### src/rtl/tqvp_vga_capture_if.sv
// rtl/tqvp_vga_capture_if.sv - pin and register-bus bundle for tqvp_vga_capture
//
// Purpose: groups the video pins (ui_in/uo_out) and the register bus so the
// capture block takes a single bundle port.
// Signals:
//   ui_in[7:0]          video in: [0] hsync, [1] vsync, [2] pixel
//   uo_out[7:0]         {6'b0, capture state}
//   address[5:0]        register byte address
//   data_in[31:0]       write data
//   data_write_n[1:0]   11 none, 00 8b, 01 16b, 10 32b
//   data_read_n[1:0]    11 none, else read
//   data_out[31:0]      read data, combinational from address
//   data_ready          always 1
//   user_interrupt      capture-done interrupt, level
// Modports: master drives the inputs of the block, slave is the block.

interface tqvp_vga_capture_if;
  logic [7:0]  ui_in;
  logic [7:0]  uo_out;
  logic [5:0]  address;
  logic [31:0] data_in;
  logic [1:0]  data_write_n;
  logic [1:0]  data_read_n;
  logic [31:0] data_out;
  logic        data_ready;
  logic        user_interrupt;

  modport master (
    output ui_in, address, data_in, data_write_n, data_read_n,
    input  uo_out, data_out, data_ready, user_interrupt
  );

  modport slave (
    input  ui_in, address, data_in, data_write_n, data_read_n,
    output uo_out, data_out, data_ready, user_interrupt
  );
endinterface

### src/rtl/tqvp_vga_capture.sv
// rtl/tqvp_vga_capture.sv - 1-bit VGA frame sampler into a COLS x ROWS bit buffer
//
// Purpose: measures hsync/vsync timing and, once armed, samples the pixel
// input on a programmable X/Y grid into a small bit buffer readable over the
// register bus.
// Ports:
//   clk     project clock
//   rst_n   asynchronous active-low reset
//   bus     tqvp_vga_capture_if.slave (video pins + register bus)

module tqvp_vga_capture #(
  parameter int COLS = 32,
  parameter int ROWS = 10
) (
  input logic               clk,
  input logic               rst_n,
  tqvp_vga_capture_if.slave bus
);

  localparam int COL_W  = $clog2(COLS + 1);
  localparam int CIDX_W = $clog2(COLS);
  localparam int ROW_W  = (ROWS > 1) ? $clog2(ROWS) : 1;

  typedef enum logic [1:0] {
    S_IDLE    = 2'd0,
    S_ARMED   = 2'd1,
    S_CAPTURE = 2'd2,
    S_DONE    = 2'd3
  } state_t;

  state_t r_state;
  state_t w_state_nxt;

  logic [1:0]  r_sync;
  logic [1:0]  r_sync_d;
  logic [10:0] r_x_cnt;
  logic [9:0]  r_y_cnt;
  logic [15:0] r_line_period;
  logic [9:0]  r_lines;
  logic [7:0]  r_frame_cnt;

  logic [10:0] r_x_start;
  logic [6:0]  r_x_step;
  logic [9:0]  r_y_start;
  logic [6:0]  r_y_step;
  logic [4:0]  r_ctrl;

  logic [ROW_W-1:0] r_row;
  logic [COL_W-1:0] r_col;
  logic [11:0]      r_next_x;
  logic [10:0]      r_next_y;
  logic             r_short;
  logic             r_irq;

  logic [COLS-1:0] r_buf [ROWS];

  logic w_wr;
  logic w_wr32;
  logic w_ctrl_wr;
  logic w_irq_clr;
  logic w_hs_act;
  logic w_hs_act_d;
  logic w_vs_act;
  logic w_vs_act_d;
  logic w_hs_edge;
  logic w_vs_edge;
  logic [6:0] w_x_step_eff;
  logic [6:0] w_y_step_eff;
  logic w_row_hit;
  logic w_row_adv;
  logic w_px_hit;
  logic w_enter_done;
  logic w_start_cap;
  logic [ROW_W-1:0] w_rd_row;
  logic w_rd_row_ok;
  logic w_unused_ok;

  assign w_wr      = (bus.data_write_n != 2'b11);
  assign w_wr32    = (bus.data_write_n == 2'b10);
  assign w_ctrl_wr = w_wr32 && (bus.address == 6'h38);
  assign w_irq_clr = w_wr && (bus.address == 6'h3C);

  // Polarity bit set means the sync pulse is high; XNOR turns both
  // polarities into an active-high level whose rising edge is the event.
  assign w_hs_act   = r_sync[0]   ~^ r_ctrl[2];
  assign w_hs_act_d = r_sync_d[0] ~^ r_ctrl[2];
  assign w_vs_act   = r_sync[1]   ~^ r_ctrl[3];
  assign w_vs_act_d = r_sync_d[1] ~^ r_ctrl[3];
  assign w_hs_edge  = w_hs_act & ~w_hs_act_d;
  assign w_vs_edge  = w_vs_act & ~w_vs_act_d;

  assign w_x_step_eff = (r_x_step == 7'd0) ? 7'd1 : r_x_step;
  assign w_y_step_eff = (r_y_step == 7'd0) ? 7'd1 : r_y_step;

  // next_x/next_y carry one extra bit so a step past the counter range
  // simply never matches again instead of wrapping onto a low coordinate.
  assign w_row_hit = (r_state == S_CAPTURE) && ({1'b0, r_y_cnt} == r_next_y);
  assign w_row_adv = w_row_hit && w_hs_edge && !w_vs_edge;
  assign w_px_hit  = w_row_hit && (r_col < COL_W'(COLS)) &&
                     ({1'b0, r_x_cnt} == r_next_x);

  assign w_enter_done = (w_state_nxt == S_DONE) && (r_state != S_DONE);
  assign w_start_cap  = (r_state == S_ARMED) && (w_state_nxt == S_CAPTURE);

  assign w_rd_row    = bus.address[2 +: ROW_W];
  assign w_rd_row_ok = (bus.address[1:0] == 2'b00) &&
                       ({28'd0, bus.address[5:2]} < 32'(ROWS));

  assign w_unused_ok = &{1'b0, bus.data_read_n, bus.ui_in[7:3], bus.data_in};

  // Sync registering and timing counters
  always_ff @(posedge clk or negedge rst_n) begin
    if (!rst_n) begin
      r_sync        <= 2'b00;
      r_sync_d      <= 2'b00;
      r_x_cnt       <= '0;
      r_y_cnt       <= '0;
      r_line_period <= '0;
      r_lines       <= '0;
      r_frame_cnt   <= '0;
    end else begin
      r_sync   <= bus.ui_in[1:0];
      r_sync_d <= r_sync;
      if (w_hs_edge) begin
        r_x_cnt       <= '0;
        r_line_period <= {5'd0, r_x_cnt} + 16'd1;
      end else if (r_x_cnt != 11'h7FF) begin
        r_x_cnt <= r_x_cnt + 11'd1;
      end
      if (w_vs_edge) begin
        r_y_cnt     <= '0;
        r_lines     <= r_y_cnt;
        r_frame_cnt <= r_frame_cnt + 8'd1;
      end else if (w_hs_edge && (r_y_cnt != 10'h3FF)) begin
        r_y_cnt <= r_y_cnt + 10'd1;
      end
    end
  end

  // Configuration registers (32-bit writes only)
  always_ff @(posedge clk or negedge rst_n) begin
    if (!rst_n) begin
      r_x_start <= '0;
      r_x_step  <= 7'd32;
      r_y_start <= '0;
      r_y_step  <= 7'd77;
      r_ctrl    <= '0;
    end else if (w_wr32) begin
      case (bus.address)
        6'h30: begin
          r_x_start <= bus.data_in[10:0];
          r_x_step  <= bus.data_in[22:16];
        end
        6'h34: begin
          r_y_start <= bus.data_in[9:0];
          r_y_step  <= bus.data_in[22:16];
        end
        6'h38:   r_ctrl <= bus.data_in[4:0];
        default: ;
      endcase
    end
  end

  // FSM state register
  always_ff @(posedge clk or negedge rst_n) begin
    if (!rst_n) r_state <= S_IDLE;
    else        r_state <= w_state_nxt;
  end

  // FSM next state; a CTRL write overrides any engine event
  always_comb begin
    w_state_nxt = r_state;
    if (w_ctrl_wr) begin
      w_state_nxt = bus.data_in[0] ? S_ARMED : S_IDLE;
    end else begin
      case (r_state)
        S_ARMED:   if (w_vs_edge) w_state_nxt = S_CAPTURE;
        S_CAPTURE: begin
          if (w_vs_edge)
            w_state_nxt = S_DONE;
          else if (w_row_adv && (r_row == ROW_W'(ROWS - 1)))
            w_state_nxt = S_DONE;
        end
        S_DONE:    if (r_ctrl[1]) w_state_nxt = S_ARMED;
        default:   ;
      endcase
    end
  end

  // FSM outputs and register read mux
  always_comb begin
    bus.uo_out         = {6'b0, r_state};
    bus.data_ready     = 1'b1;
    bus.user_interrupt = r_irq & r_ctrl[4];
    bus.data_out       = '0;
    case (bus.address)
      6'h28: bus.data_out = {16'd0, r_line_period};
      6'h2C: bus.data_out = {22'd0, r_lines};
      6'h30: bus.data_out = {9'd0, r_x_step, 5'd0, r_x_start};
      6'h34: bus.data_out = {9'd0, r_y_step, 6'd0, r_y_start};
      6'h38: bus.data_out = {27'd0, r_ctrl};
      6'h3C: bus.data_out = {16'd0, r_frame_cnt, 5'd0, r_short, r_state};
      default: if (w_rd_row_ok) bus.data_out = 32'(r_buf[w_rd_row]);
    endcase
  end

  // Capture engine: grid position, short-frame flag and interrupt flag
  always_ff @(posedge clk or negedge rst_n) begin
    if (!rst_n) begin
      r_row    <= '0;
      r_col    <= '0;
      r_next_x <= '0;
      r_next_y <= '0;
      r_short  <= 1'b0;
      r_irq    <= 1'b0;
    end else begin
      if (w_start_cap) begin
        r_row    <= '0;
        r_col    <= '0;
        r_next_x <= {1'b0, r_x_start};
        r_next_y <= {1'b0, r_y_start};
      end else if (w_row_adv) begin
        r_row    <= r_row + ROW_W'(1);
        r_next_y <= r_next_y + {4'd0, w_y_step_eff};
        r_col    <= '0;
        r_next_x <= {1'b0, r_x_start};
      end else if (w_px_hit) begin
        r_col    <= r_col + COL_W'(1);
        r_next_x <= r_next_x + {5'd0, w_x_step_eff};
      end

      if (w_ctrl_wr && bus.data_in[0])
        r_short <= 1'b0;
      else if ((r_state == S_CAPTURE) && (w_state_nxt == S_DONE))
        r_short <= w_vs_edge;

      // A new DONE entry beats a software clear in the same cycle
      if (w_enter_done)
        r_irq <= 1'b1;
      else if (w_irq_clr)
        r_irq <= 1'b0;
    end
  end

  // Capture buffer has no reset and no CPU write path
  always_ff @(posedge clk) begin
    if (w_px_hit) r_buf[r_row][r_col[CIDX_W-1:0]] <= bus.ui_in[2];
  end

endmodule
### src/flat_wrapper.sv
// flat-port wrapper written by rule: the top's interface ports become plain ports
module tqvp_vga_capture_flat 
#(
  parameter int COLS = 32,
  parameter int ROWS = 10
)
  (clk, rst_n, bus_ui_in, bus_address, bus_data_in, bus_data_write_n, bus_data_read_n, bus_uo_out, bus_data_out, bus_data_ready, bus_user_interrupt);
  tqvp_vga_capture_if bus_i ();
  input logic clk;
  input logic rst_n;
  input wire logic [$bits(bus_i.ui_in)-1:0] bus_ui_in;
  input wire logic [$bits(bus_i.address)-1:0] bus_address;
  input wire logic [$bits(bus_i.data_in)-1:0] bus_data_in;
  input wire logic [$bits(bus_i.data_write_n)-1:0] bus_data_write_n;
  input wire logic [$bits(bus_i.data_read_n)-1:0] bus_data_read_n;
  output wire logic [$bits(bus_i.uo_out)-1:0] bus_uo_out;
  output wire logic [$bits(bus_i.data_out)-1:0] bus_data_out;
  output wire logic [$bits(bus_i.data_ready)-1:0] bus_data_ready;
  output wire logic [$bits(bus_i.user_interrupt)-1:0] bus_user_interrupt;
  assign bus_i.ui_in = bus_ui_in;
  assign bus_i.address = bus_address;
  assign bus_i.data_in = bus_data_in;
  assign bus_i.data_write_n = bus_data_write_n;
  assign bus_i.data_read_n = bus_data_read_n;
  assign bus_uo_out = bus_i.uo_out;
  assign bus_data_out = bus_i.data_out;
  assign bus_data_ready = bus_i.data_ready;
  assign bus_user_interrupt = bus_i.user_interrupt;
  tqvp_vga_capture #(.COLS(COLS), .ROWS(ROWS)) u_core (.clk(clk), .rst_n(rst_n), .bus(bus_i));
endmodule
### config.mk
export PLATFORM = ihp-sg13g2
export DESIGN_NAME = tqvp_vga_capture_flat
export DESIGN_NICKNAME = d
export VERILOG_FILES = /design/src/rtl/tqvp_vga_capture_if.sv /design/src/rtl/tqvp_vga_capture.sv /design/src/flat_wrapper.sv
export SDC_FILE = /design/constraint.sdc
export NUM_CORES = 1
export LEC_CHECK = 0
export ABC_AREA = 1
export BUFFER_PORTS_ARGS = -buffer_cell sg13g2_buf_2
export CAP_MARGIN = 0
export CORE_ASPECT_RATIO = 0.7
export CORE_MARGIN = 20
export CORE_UTILIZATION = 62
export DETAILED_ROUTE_END_ITERATION = 10
export HOLD_SLACK_MARGIN = 0.12
export PLACE_DENSITY = 0.82
export SETUP_SLACK_MARGIN = 0.3
export SYNTH_ARGS = -nofsm -noshare
export SYNTH_HDL_FRONTEND = slang
export SYNTH_SLANG_ARGS = --single-unit
### constraint.sdc
create_clock -name clk -period 2.3 [get_ports clk]
set_input_delay 0.575 -clock clk [delete_from_list [all_inputs] [get_ports clk]]
set_output_delay 0.575 -clock clk [all_outputs]
set_load 0.05 [all_outputs]
### ihp-sg13g2_excerpts/config.mk
# Excerpt of ihp-sg13g2/config.mk
# The design's config.mk overrides what is set with ?=.
export DONT_USE_CELLS += \
sg13g2_lgcp_1 \
sg13g2_sighold \
sg13g2_slgcp_1 \
sg13g2_dfrbp_2
export CORE_MARGIN ?= 17.5
export PLACE_DENSITY ?= 0.65
export MIN_ROUTING_LAYER    ?= Metal2
export MAX_ROUTING_LAYER    ?= Metal5
### ihp-sg13g2_excerpts/tech.lef
# Excerpt of ihp-sg13g2/lef/sg13g2_tech.lef
LAYER Metal1
  TYPE ROUTING ;
  DIRECTION HORIZONTAL ;
  PITCH 0.42 ;
  WIDTH 0.16 ;
END Metal1
LAYER Metal2
  TYPE ROUTING ;
  DIRECTION VERTICAL ;
  PITCH 0.48 ;
  WIDTH 0.20 ;
END Metal2
LAYER Metal3
  TYPE ROUTING ;
  DIRECTION HORIZONTAL ;
  PITCH 0.42 ;
  WIDTH 0.20 ;
END Metal3
LAYER Metal4
  TYPE ROUTING ;
  DIRECTION VERTICAL ;
  PITCH 0.48 ;
  WIDTH 0.20 ;
END Metal4
LAYER Metal5
  TYPE ROUTING ;
  DIRECTION HORIZONTAL ;
  PITCH 0.42 ;
  WIDTH 0.20 ;
END Metal5
# Excerpt of ihp-sg13g2/lef/sg13g2_stdcell.lef
SITE CoreSite
  CLASS CORE ;
  SIZE 0.48 BY 3.78 ;
END CoreSite
### ihp-sg13g2_excerpts/setRC.tcl
# Excerpt of ihp-sg13g2/setRC.tcl
# Resistance in kohm and capacitance in pF, per um of wire. Final timing uses extracted values instead.
set_layer_rc -layer Metal2 -resistance 2.53519E-03 -capacitance 1.69121E-04
set_layer_rc -layer Metal3 -resistance 1.54329E-03 -capacitance 1.82832E-04
set_layer_rc -layer Metal4 -resistance 6.31424E-04 -capacitance 1.66454E-04
set_layer_rc -layer Metal5 -resistance 6.84051E-04 -capacitance 8.57431E-05
set_wire_rc -signal -resistance 2.07259E-03 -capacitance 1.73072E-04
set_wire_rc -clock -resistance 2.48603E-03 -capacitance 1.44812E-04
### ihp-sg13g2_excerpts/cells.lib
/* Parts of the Liberty data used for synthesis and timing (excerpt, values as in the source). It
   holds, for a selection of cell families, the type with the most total area after synthesis. Some
   cells of the worst setup path after layout are included. Some of that path's arcs have their
   delay table, with only the index points near the path's slews and loads. Other cells, attributes
   and tables are omitted. */
/* ihp-sg13g2/lib/sg13g2_stdcell_typ_1p20V_25C.lib */
library (sg13g2_stdcell_typ_1p20V_25C) {
  delay_model : table_lookup;
  capacitive_load_unit (1,pf);
  leakage_power_unit : "1pW";
  time_unit : "1ns";
  voltage_unit : "1V";
  nom_temperature : 25;
  nom_voltage : 1.2;
  operating_conditions (sg13g2_stdcell_typ_1p20V_25C) {
    process : 1;
    temperature : 25;
    voltage : 1.2;
  }
  lu_table_template (TIMING_DELAY_7x7ds1) {
    variable_1 : input_net_transition;
    variable_2 : total_output_net_capacitance;
  }
  cell (sg13g2_a21oi_2) {
    area : 14.5152;
    pin (Y) {
      direction : "output";
      function : "!((A1*A2)+B1)";
      max_capacitance : 0.6;
      timing () {
        related_pin : "A1";
        timing_sense : negative_unate;
        timing_type : combinational;
        cell_rise (TIMING_DELAY_7x7ds1) {
          index_1 ("0.0966, 0.174");
          index_2 ("0.001, 0.0468, 0.078");
          values ( \
            "0.0672979, 0.210893, 0.301835", \
            "0.0802396, 0.238021, 0.330107" \
          );
        }
      }
    }
    pin (A1) {
      direction : "input";
      capacitance : 0.00581304;
    }
    pin (A2) {
      direction : "input";
      capacitance : 0.00608028;
    }
    pin (B1) {
      direction : "input";
      capacitance : 0.00564011;
    }
  }
  cell (sg13g2_buf_16) {
    area : 45.36;
    pin (X) {
      direction : "output";
      function : "A";
      max_capacitance : 4.8;
      timing () {
        related_pin : "A";
        timing_sense : positive_unate;
        timing_type : combinational;
        cell_rise (TIMING_DELAY_7x7ds1) {
          index_1 ("0.0186, 0.0966");
          index_2 ("0.001, 0.3744, 0.624");
          values ( \
            "0.0559696, 0.129942, 0.174003", \
            "0.09361, 0.168776, 0.212744" \
          );
        }
      }
    }
    pin (A) {
      direction : "input";
      capacitance : 0.0170499;
    }
  }
  cell (sg13g2_buf_2) {
    area : 9.072;
    pin (X) {
      direction : "output";
      function : "A";
      max_capacitance : 0.6;
      timing () {
        related_pin : "A";
        timing_sense : positive_unate;
        timing_type : combinational;
        cell_rise (TIMING_DELAY_7x7ds1) {
          index_1 ("0.0186, 0.0966, 0.174");
          index_2 ("0.001, 0.0468");
          values ( \
            "0.0560683, 0.126202", \
            "0.0935084, 0.164723", \
            "0.117733, 0.190429" \
          );
        }
      }
    }
    pin (A) {
      direction : "input";
      capacitance : 0.00261926;
    }
  }
  cell (sg13g2_dfrbpq_1) {
    area : 48.9888;
    cell_leakage_power : 510.516;
    pin (Q) {
      direction : "output";
      function : "IQ";
      max_capacitance : 0.3;
    }
    pin (CLK) {
      direction : "input";
      capacitance : 0.00276968;
    }
    pin (D) {
      direction : "input";
      capacitance : 0.00141962;
    }
    pin (RESET_B) {
      direction : "input";
      capacitance : 0.00508666;
    }
    ff (IQ,IQN) {
      clear : "RESET_B'";
      clocked_on : "CLK";
      next_state : "D";
    }
  }
  cell (sg13g2_inv_8) {
    area : 18.144;
    pin (Y) {
      direction : "output";
      function : "!(A)";
      max_capacitance : 2.4;
      timing () {
        related_pin : "A";
        timing_sense : negative_unate;
        timing_type : combinational;
        cell_fall (TIMING_DELAY_7x7ds1) {
          index_1 ("0.0186, 0.0966, 0.174");
          index_2 ("0.001, 0.1872");
          values ( \
            "0.0159371, 0.0723144", \
            "0.0310848, 0.117886", \
            "0.0387197, 0.151832" \
          );
        }
      }
    }
    pin (A) {
      direction : "input";
      capacitance : 0.0224507;
    }
  }
  cell (sg13g2_nand2_1) {
    area : 7.2576;
    cell_leakage_power : 81.2456;
    pin (Y) {
      direction : "output";
      function : "!(A*B)";
      max_capacitance : 0.3;
    }
    pin (A) {
      direction : "input";
      capacitance : 0.00288593;
    }
    pin (B) {
      direction : "input";
      capacitance : 0.00297812;
    }
  }
  cell (sg13g2_nand3b_1) {
    area : 12.7008;
    pin (Y) {
      direction : "output";
      function : "!(!A_N*B*C)";
      max_capacitance : 0.3;
      timing () {
        related_pin : "A_N";
        timing_sense : positive_unate;
        timing_type : combinational;
        cell_rise (TIMING_DELAY_7x7ds1) {
          index_1 ("0.0186, 0.0966, 0.174");
          index_2 ("0.001, 0.0234");
          values ( \
            "0.0549079, 0.1195", \
            "0.088347, 0.153572", \
            "0.109583, 0.17525" \
          );
        }
      }
    }
    pin (A_N) {
      direction : "input";
      capacitance : 0.00222256;
    }
    pin (B) {
      direction : "input";
      capacitance : 0.00297309;
    }
    pin (C) {
      direction : "input";
      capacitance : 0.00298984;
    }
  }
  cell (sg13g2_nand4_1) {
    area : 10.8864;
    pin (Y) {
      direction : "output";
      function : "!(A*B*C*D)";
      max_capacitance : 0.3;
      timing () {
        related_pin : "A";
        timing_sense : negative_unate;
        timing_type : combinational;
        cell_rise (TIMING_DELAY_7x7ds1) {
          index_1 ("0.0186, 0.0966, 0.174");
          index_2 ("0.001, 0.0234");
          values ( \
            "0.0272544, 0.0907524", \
            "0.0525253, 0.133998", \
            "0.0650716, 0.168484" \
          );
        }
      }
    }
    pin (A) {
      direction : "input";
      capacitance : 0.00287103;
    }
    pin (B) {
      direction : "input";
      capacitance : 0.00301034;
    }
    pin (C) {
      direction : "input";
      capacitance : 0.00302907;
    }
    pin (D) {
      direction : "input";
      capacitance : 0.00299934;
    }
  }
  cell (sg13g2_nor2_2) {
    area : 10.8864;
    pin (Y) {
      direction : "output";
      function : "!(A+B)";
      max_capacitance : 0.3;
      timing () {
        related_pin : "A";
        timing_sense : negative_unate;
        timing_type : combinational;
        cell_rise (TIMING_DELAY_7x7ds1) {
          index_1 ("0.0186, 0.0966");
          index_2 ("0.001, 0.0234");
          values ( \
            "0.0393946, 0.106203", \
            "0.0627281, 0.136898" \
          );
        }
      }
    }
    pin (A) {
      direction : "input";
      capacitance : 0.00580332;
    }
    pin (B) {
      direction : "input";
      capacitance : 0.00560432;
    }
  }
  cell (sg13g2_o21ai_1) {
    area : 9.072;
    cell_leakage_power : 126.64;
    pin (Y) {
      direction : "output";
      function : "!((A1+A2)*B1)";
      max_capacitance : 0.3;
    }
    pin (A1) {
      direction : "input";
      capacitance : 0.00337155;
    }
    pin (A2) {
      direction : "input";
      capacitance : 0.0033406;
    }
    pin (B1) {
      direction : "input";
      capacitance : 0.00320963;
    }
  }
}
* Word-level counts from Yosys, hierarchy flattened
Memory sizes are Yosys's and may differ from the RTL's. Index checks and enable logic that the tools add are counted.
Storage, ports and cells: bits in registers 136, memory bits (writable) 320, output and inout port bits 42, logic and storage cells 121, memories kept 1
Operators by class: $add $sub $neg 8, magnitude comparators 4, equality and inequality tests 19, multiplexer cells 33, bitwise operators 9, reduce and logical (&&, ||, !) cells 28
Memories:
- u_core.r_buf | words 10, bits a word 32, rd ports 1, clocked after Yosys merged registers in 0, wr ports 1, RTL line tqvp_vga_capture.sv:55 | logic [COLS-1:0] r_buf [ROWS];
Operators with widths (count):
- $pmux W32 S6 | 1
- $mux W32 | 2
- $mux W11 | 4
- $eq A6 B6 Y1 const B | 6
- $mux W12 | 3
- $mux W10 | 2
- $mux W6 | 3
- $logic_and A1 B1 Y1 | 15
- $logic_not A7 Y1 | 2
- $mux W7 | 2
- $add A11 B1 Y12 const B | 1
- $add A12 B7 Y12 | 1
- $eq A11 B12 Y1 | 1
- $add A11 B1 Y11 const B | 1
- $add A11 B7 Y11 | 1
- $eq A10 B11 Y1 | 1
- $ne A11 B11 Y1 const B | 1
- $add A10 B1 Y10 const B | 1
- $eq A2 B2 Y1 const B | 5
- $mux W2 | 5
- $ne A10 B10 Y1 const B | 1
- $reduce_bool A2 Y1 | 5
- $add A8 B1 Y8 const B | 1
- $mux W4 | 2
- 19 further kinds | 34

* Logic depth before layout (Yosys ltp)
depth after elaboration 14, gate-level depth with buffers 22, gate-level depth less buffers 20

* Worst setup path before layout
No wires, ideal clock.
kind input port to output port, from input port bus_address[2], to output port bus_data_out[23], data arrival time 1.934 ns, required time 1.725 ns, setup slack -0.209 ns, stages 10, buffers on the path 5, cells stage by stage buf_1 buf_2 nor2_1 buf_2 buf_2 buf_1 a22oi_1 nand2_1 nand2_1 a221oi_1
On the way: longest elaborated chain between the ends 4, elaborated cells on any way between the ends 11, classes of those cells order compare (1); eq/ne (6); mux (2); reduce/logical (1); memory (1)
RTL lines:
- start: declaration | RTL line flat_wrapper.sv:12 | input wire logic [$bits(bus_i.address)-1:0] bus_address;
- $lt A4 B4 Y1 | RTL line tqvp_vga_capture.sv:107 | ({28'd0, bus.address[5:2]} < 32'(ROWS));
- $logic_and A1 B1 Y1 | RTL line tqvp_vga_capture.sv:106 | assign w_rd_row_ok = (bus.address[1:0] == 2'b00) &&
- $mux W32 | RTL line tqvp_vga_capture.sv:203 | default: if (w_rd_row_ok) bus.data_out = 32'(r_buf[w_rd_row]);
- $pmux W32 S6 (*) | RTL line tqvp_vga_capture.sv:196 | case (bus.address)
- end: declaration | RTL line flat_wrapper.sv:17 | output wire logic [$bits(bus_i.data_out)-1:0] bus_data_out;
Every way passes the cells marked *; elsewhere a longest branch is shown, timed or not.

* Worst setup path in the final report
from input port bus_address[2], to output port bus_data_out[5]
The elaborated chain is that of the path after synthesis.

* The excerpt's cells in the synthesized netlist
Instances and area:
- dfrbpq_1 | count 452, area 22142.9 µm²
- nand2_1 | count 742, area 5385.1 µm²
- o21ai_1 | count 390, area 3538.1 µm²
- nand4_1 | count 39, area 424.6 µm²
- buf_2 | count 46, area 417.3 µm²
- inv_8 | count 18, area 326.6 µm²
- nor2_2 | count 20, area 217.7 µm²
- a21oi_2 | count 11, area 159.7 µm²
- nand3b_1 | count 4, area 50.8 µm²
- types not in the excerpt (27) | count 1111, area 10955.4 µm²
- all cells | count 2833, area 43618.3 µm²

* Slew, load and delay along the final worst setup path
With extracted wires. A load is pins plus wire; the timer also models wire resistance, so a delay can differ from the table's value at that load.
Launch: kind input port to output port, arrival at the input port 0.5750 ns
Arcs:
- buf_16 | pins A to X, edge in and out rise to rise, input wire delay 0.0004 ns, input transition 0.0009 ns, output load 0.0624 pF, arc delay 0.0588 ns, arrival at the output 0.6342 ns
- inv_8 | pins A to Y, edge in and out rise to fall, input wire delay 0.0022 ns, input transition 0.0278 ns, output load 0.0114 pF, arc delay 0.0210 ns, arrival at the output 0.6575 ns
- nor2_2 | pins A to Y, edge in and out fall to rise, input wire delay 0.0001 ns, input transition 0.0123 ns, output load 0.0196 pF, arc delay 0.0924 ns, arrival at the output 0.7500 ns
- buf_8 | pins A to X, edge in and out rise to rise, input wire delay 0.0003 ns, input transition 0.0958 ns, output load 0.0870 pF, arc delay 0.1250 ns, arrival at the output 0.8753 ns
- buf_1 | pins A to X, edge in and out rise to rise, input wire delay 0.0021 ns, input transition 0.0574 ns, output load 0.0062 pF, arc delay 0.0814 ns, arrival at the output 0.9588 ns
- buf_2 | pins A to X, edge in and out rise to rise, input wire delay 0.0001 ns, input transition 0.0354 ns, output load 0.0169 pF, arc delay 0.0885 ns, arrival at the output 1.0474 ns
- buf_1 | pins A to X, edge in and out rise to rise, input wire delay 0.0002 ns, input transition 0.0450 ns, output load 0.0122 pF, arc delay 0.0938 ns, arrival at the output 1.1414 ns
- nand2_1 | pins A to Y, edge in and out rise to fall, input wire delay 0.0002 ns, input transition 0.0582 ns, output load 0.0070 pF, arc delay 0.0696 ns, arrival at the output 1.2112 ns
- nand4_1 | pins A to Y, edge in and out fall to rise, input wire delay 0.0001 ns, input transition 0.0563 ns, output load 0.0053 pF, arc delay 0.0533 ns, arrival at the output 1.2646 ns
- nand3_1 | pins B to Y, edge in and out rise to fall, input wire delay 0.0001 ns, input transition 0.0490 ns, output load 0.0109 pF, arc delay 0.1248 ns, arrival at the output 1.3894 ns
- a21oi_2 | pins A1 to Y, edge in and out fall to rise, input wire delay 0.0002 ns, input transition 0.1133 ns, output load 0.0133 pF, arc delay 0.1093 ns, arrival at the output 1.4989 ns
- nand3b_1 | pins A_N to Y, edge in and out rise to rise, input wire delay 0.0004 ns, input transition 0.0848 ns, output load 0.0121 pF, arc delay 0.1156 ns, arrival at the output 1.6149 ns
- buf_8 | pins A to X, edge in and out rise to rise, input wire delay 0.0002 ns, input transition 0.0922 ns, output load 0.0707 pF, arc delay 0.1175 ns, arrival at the output 1.7326 ns
At the end point: data arrival time 1.7362 ns, required time 1.7250 ns, setup slack -0.0112 ns

==> flow_summary.toml <==
[global_routing]
grt_max_degree = 17
grt_pass1_wl_mm = 158
overflow = 0
grt_pass1_vias = 21600
grt_use_total_pct = 14.3
antenna_found_initial = 0

[logic_synthesis]
yosys_warnings = 1
synth_cells = 2833
yosysSeqAreaShare_pct = 50.8
ys_seq_elements = 452
synth_area_leaders = "dfrbpq_1, nand2_1, o21ai_1"
synth_top_cell_area_share_pct = 50.8
synth.distinct_cells = 36
ys.flop_type = "dfrbpq_1"
synth_area_per_cell_um2 = 15.4
synth_largest_area_cell = "dfrbpq_1"
synth_area_um2 = 43600

[placed_design]
dpl_cell_area_um2 = 48100
post-dp-hpwl_mm = 77.2
port_buffers = 65
gp_congestion = 0.535

[timing]
drv_fanout = 1
setup_ws_ns = -0.0112
skew_ns = 0.0115
fin_crit_sh_pct = 100
tightest_slew_ns = 0.895
tns_ns = -0.0112
drv_slew = 0
period_minus_slack_ns = 2.31
hold_viol = 0
rsz0062_at_grt = "yes"
clock.fmax_mhz = 433
finalSetupViolCount = 1
relSlewSlack_pct = 64.3
whs_ns = 0.207

[routing]
antenna_left = 0
via_per_inst = 6.52
drt-initial-drc-count = 1868
drc_errors = 0
wl_per_cell_um = 30.6
vias = 22800
drtPass1Iterations = 7
drt-total-wl_mm = 107

[pwr]
p_leak_uw = 1.49
ir_drop_v = 0.00878
finalPower_uw = 21300
power_density_nw_per_um2 = 398

[layout]
layout_commonest_cell = "nand2_1"
syn_to_final_growth_pct = 22.8
final_area_um2 = 53600
finish.utilization_pct = 77.1
diodes = 0
drive_gt1_share_pct = 19.4
nNetsFinal = 3534
final_cell_mix = "nand2_1, dfrbpq_1, o21ai_1"

[floorplan]
die_x_um = 357
nWellTaps = 0
num_rows = 58
pin_count = 94
die-area_um2 = 93500
coreArea_um2 = 69500
start_util_pct = 62.8
fp.dieH_um = 262

[hold_path]
hold_end = "u_core.r_sync_d[0]"
hold_depth = 0
hp-class = "register to register"
hp-start = "u_core.r_sync[0]"

[status]
outcome = "complete, but fails checks"
violations = "max-fanout violations, negative setup slack"

[setup_path]
crit_fanout = 7
reg2regPathDepth = 13
reg2reg_from = "u_core.r_x_cnt[9]"
cp.arrival_ns = 1.74
r2r_slack_ns = 0.24
r2r_end = "u_core.r_buf[0][29]"
cp-end-kind = "output port"
start_kind = "primary input"
crit_required_ns = 1.73
worstSetupPathType = "primary input to output port"

[clock_tree]
path_clk_slew_ns = 0.02
ctsLongestPathBuffers = 3
cts_tree = "built"
cts_buffers = 74
cts_root_buf = "buf_16"
cts_sinks = 452
cts_htree_levels = 4
clock_latency_ns = 0.32

[flow_run]
max-cap-violations = 0
layer usage:
layer   share of wire, %  global-route usage (%)  routed length, um  vias to the layer above
Metal4               7.1                   0.464               7550                       56
Metal2                46                    33.2              49300                    10700
Metal3                46                    24.2              48900                     1330
Metal1                 -                       -                  -                    10700
Metal5              0.84                   0.215                901                        -
sequential cells by signal, indices dropped and copies added, names as in the netlist, 2 cells and up:
| signal | count |
|---|---|
| u_core.r_ctrl | 5 |
| u_core.r_state | 2 |
| u_core.r_col | 6 |
| u_core.r_x_cnt | 11 |
| u_core.r_buf | 320 |
| u_core.r_y_cnt | 10 |
| u_core.r_frame_cnt | 8 |
| u_core.r_y_start | 10 |
| u_core.r_next_y | 11 |
| u_core.r_x_step | 7 |
| u_core.r_x_start | 11 |
| u_core.r_row | 4 |
| u_core.r_line_period | 12 |
| u_core.r_y_step | 7 |
| u_core.r_lines | 10 |
| u_core.r_sync_d | 2 |
| u_core.r_sync | 2 |
| u_core.r_next_x | 12 |
stage by stage:
stage / cells / setup WS (ns)
after floorplan: 3158 / 0.0266
after CTS: 3468 / 0.00900
final: 3488 / -0.0112
after global routing: 3488 / -0.133
after global placement: 3361 / -0.141
after detailed placement: 3361 / -0.157
critical path, cell delays in order:
cell and delay, ns:
buf_16 0.06, inv_8 0.02, nor2_2 0.09, buf_8 0.13, buf_1 0.08, buf_2 0.09, buf_1 0.09, nand2_1 0.07
nand4_1 0.05, nand3_1 0.12, a21oi_2 0.11, nand3b_1 0.12, buf_8 0.12
power by group:
group          switching (uW)  internal [uW]  total (uW)
logic                    2010            945        2950
clock network            2520           5120        7640
registers                 339          10400       10700
kinds of logic (layout without fill, tap and decap cells):
kind of cell	count (synthesis)	in the layout	synth area share, %
AOI/OAI and AO/OA	659	659	14.7
xor gates and xnor gates	42	42	1.40
buffers and inverters	375	705	7.75
DFF	452	452	50.8
muxes	9	9	0.374
other	2	327	0.0333
and+or+nand+nor	1294	1294	24.9
cell usage after synthesis (30+ instances only):
library cell    n
nand2_1       742
dfrbpq_1      452
o21ai_1       390
nand2_2       198
buf_1         123
a21oi_1       117
inv_1         104
nand3_1        96
a22oi_1        94
nor2_1         80
buf_2          46
nand2b_1       39
nand4_1        39
buf_4          30
cell type report:
type / instances / area, um2
Clock buffer: 81 / 3670
Clock inverter: 1 / 10.9
Fill cell: 2672 / 15900
Inverter: 159 / 1270
Multi-Input combinational cell: 2004 / 18300
Sequential cell: 452 / 22200
Tie cell: 327 / 2370
Timing Repair Buffer: 464 / 5760
repair_timing:
item	4_1_cts	5_1_grt
setup endpoints to repair	131	206
gates resized for setup	102	91
pin swaps	49	71
setup buffers	25	20
hold buffers	0	0
worst max path at each step:
stage	end	cells past startpoint	from
detailed placement	bus_data_out[6]	9	bus_address[2]
finish	bus_data_out[5]	13	bus_address[2]
CTS	bus_data_out[26]	10	bus_address[2]
global placement	bus_data_out[6]	12	bus_address[2]
global route	bus_data_out[5]	13	bus_address[2]
floorplan	bus_data_out[23]	10	bus_address[2]
(Power assumes the default switching activity.)
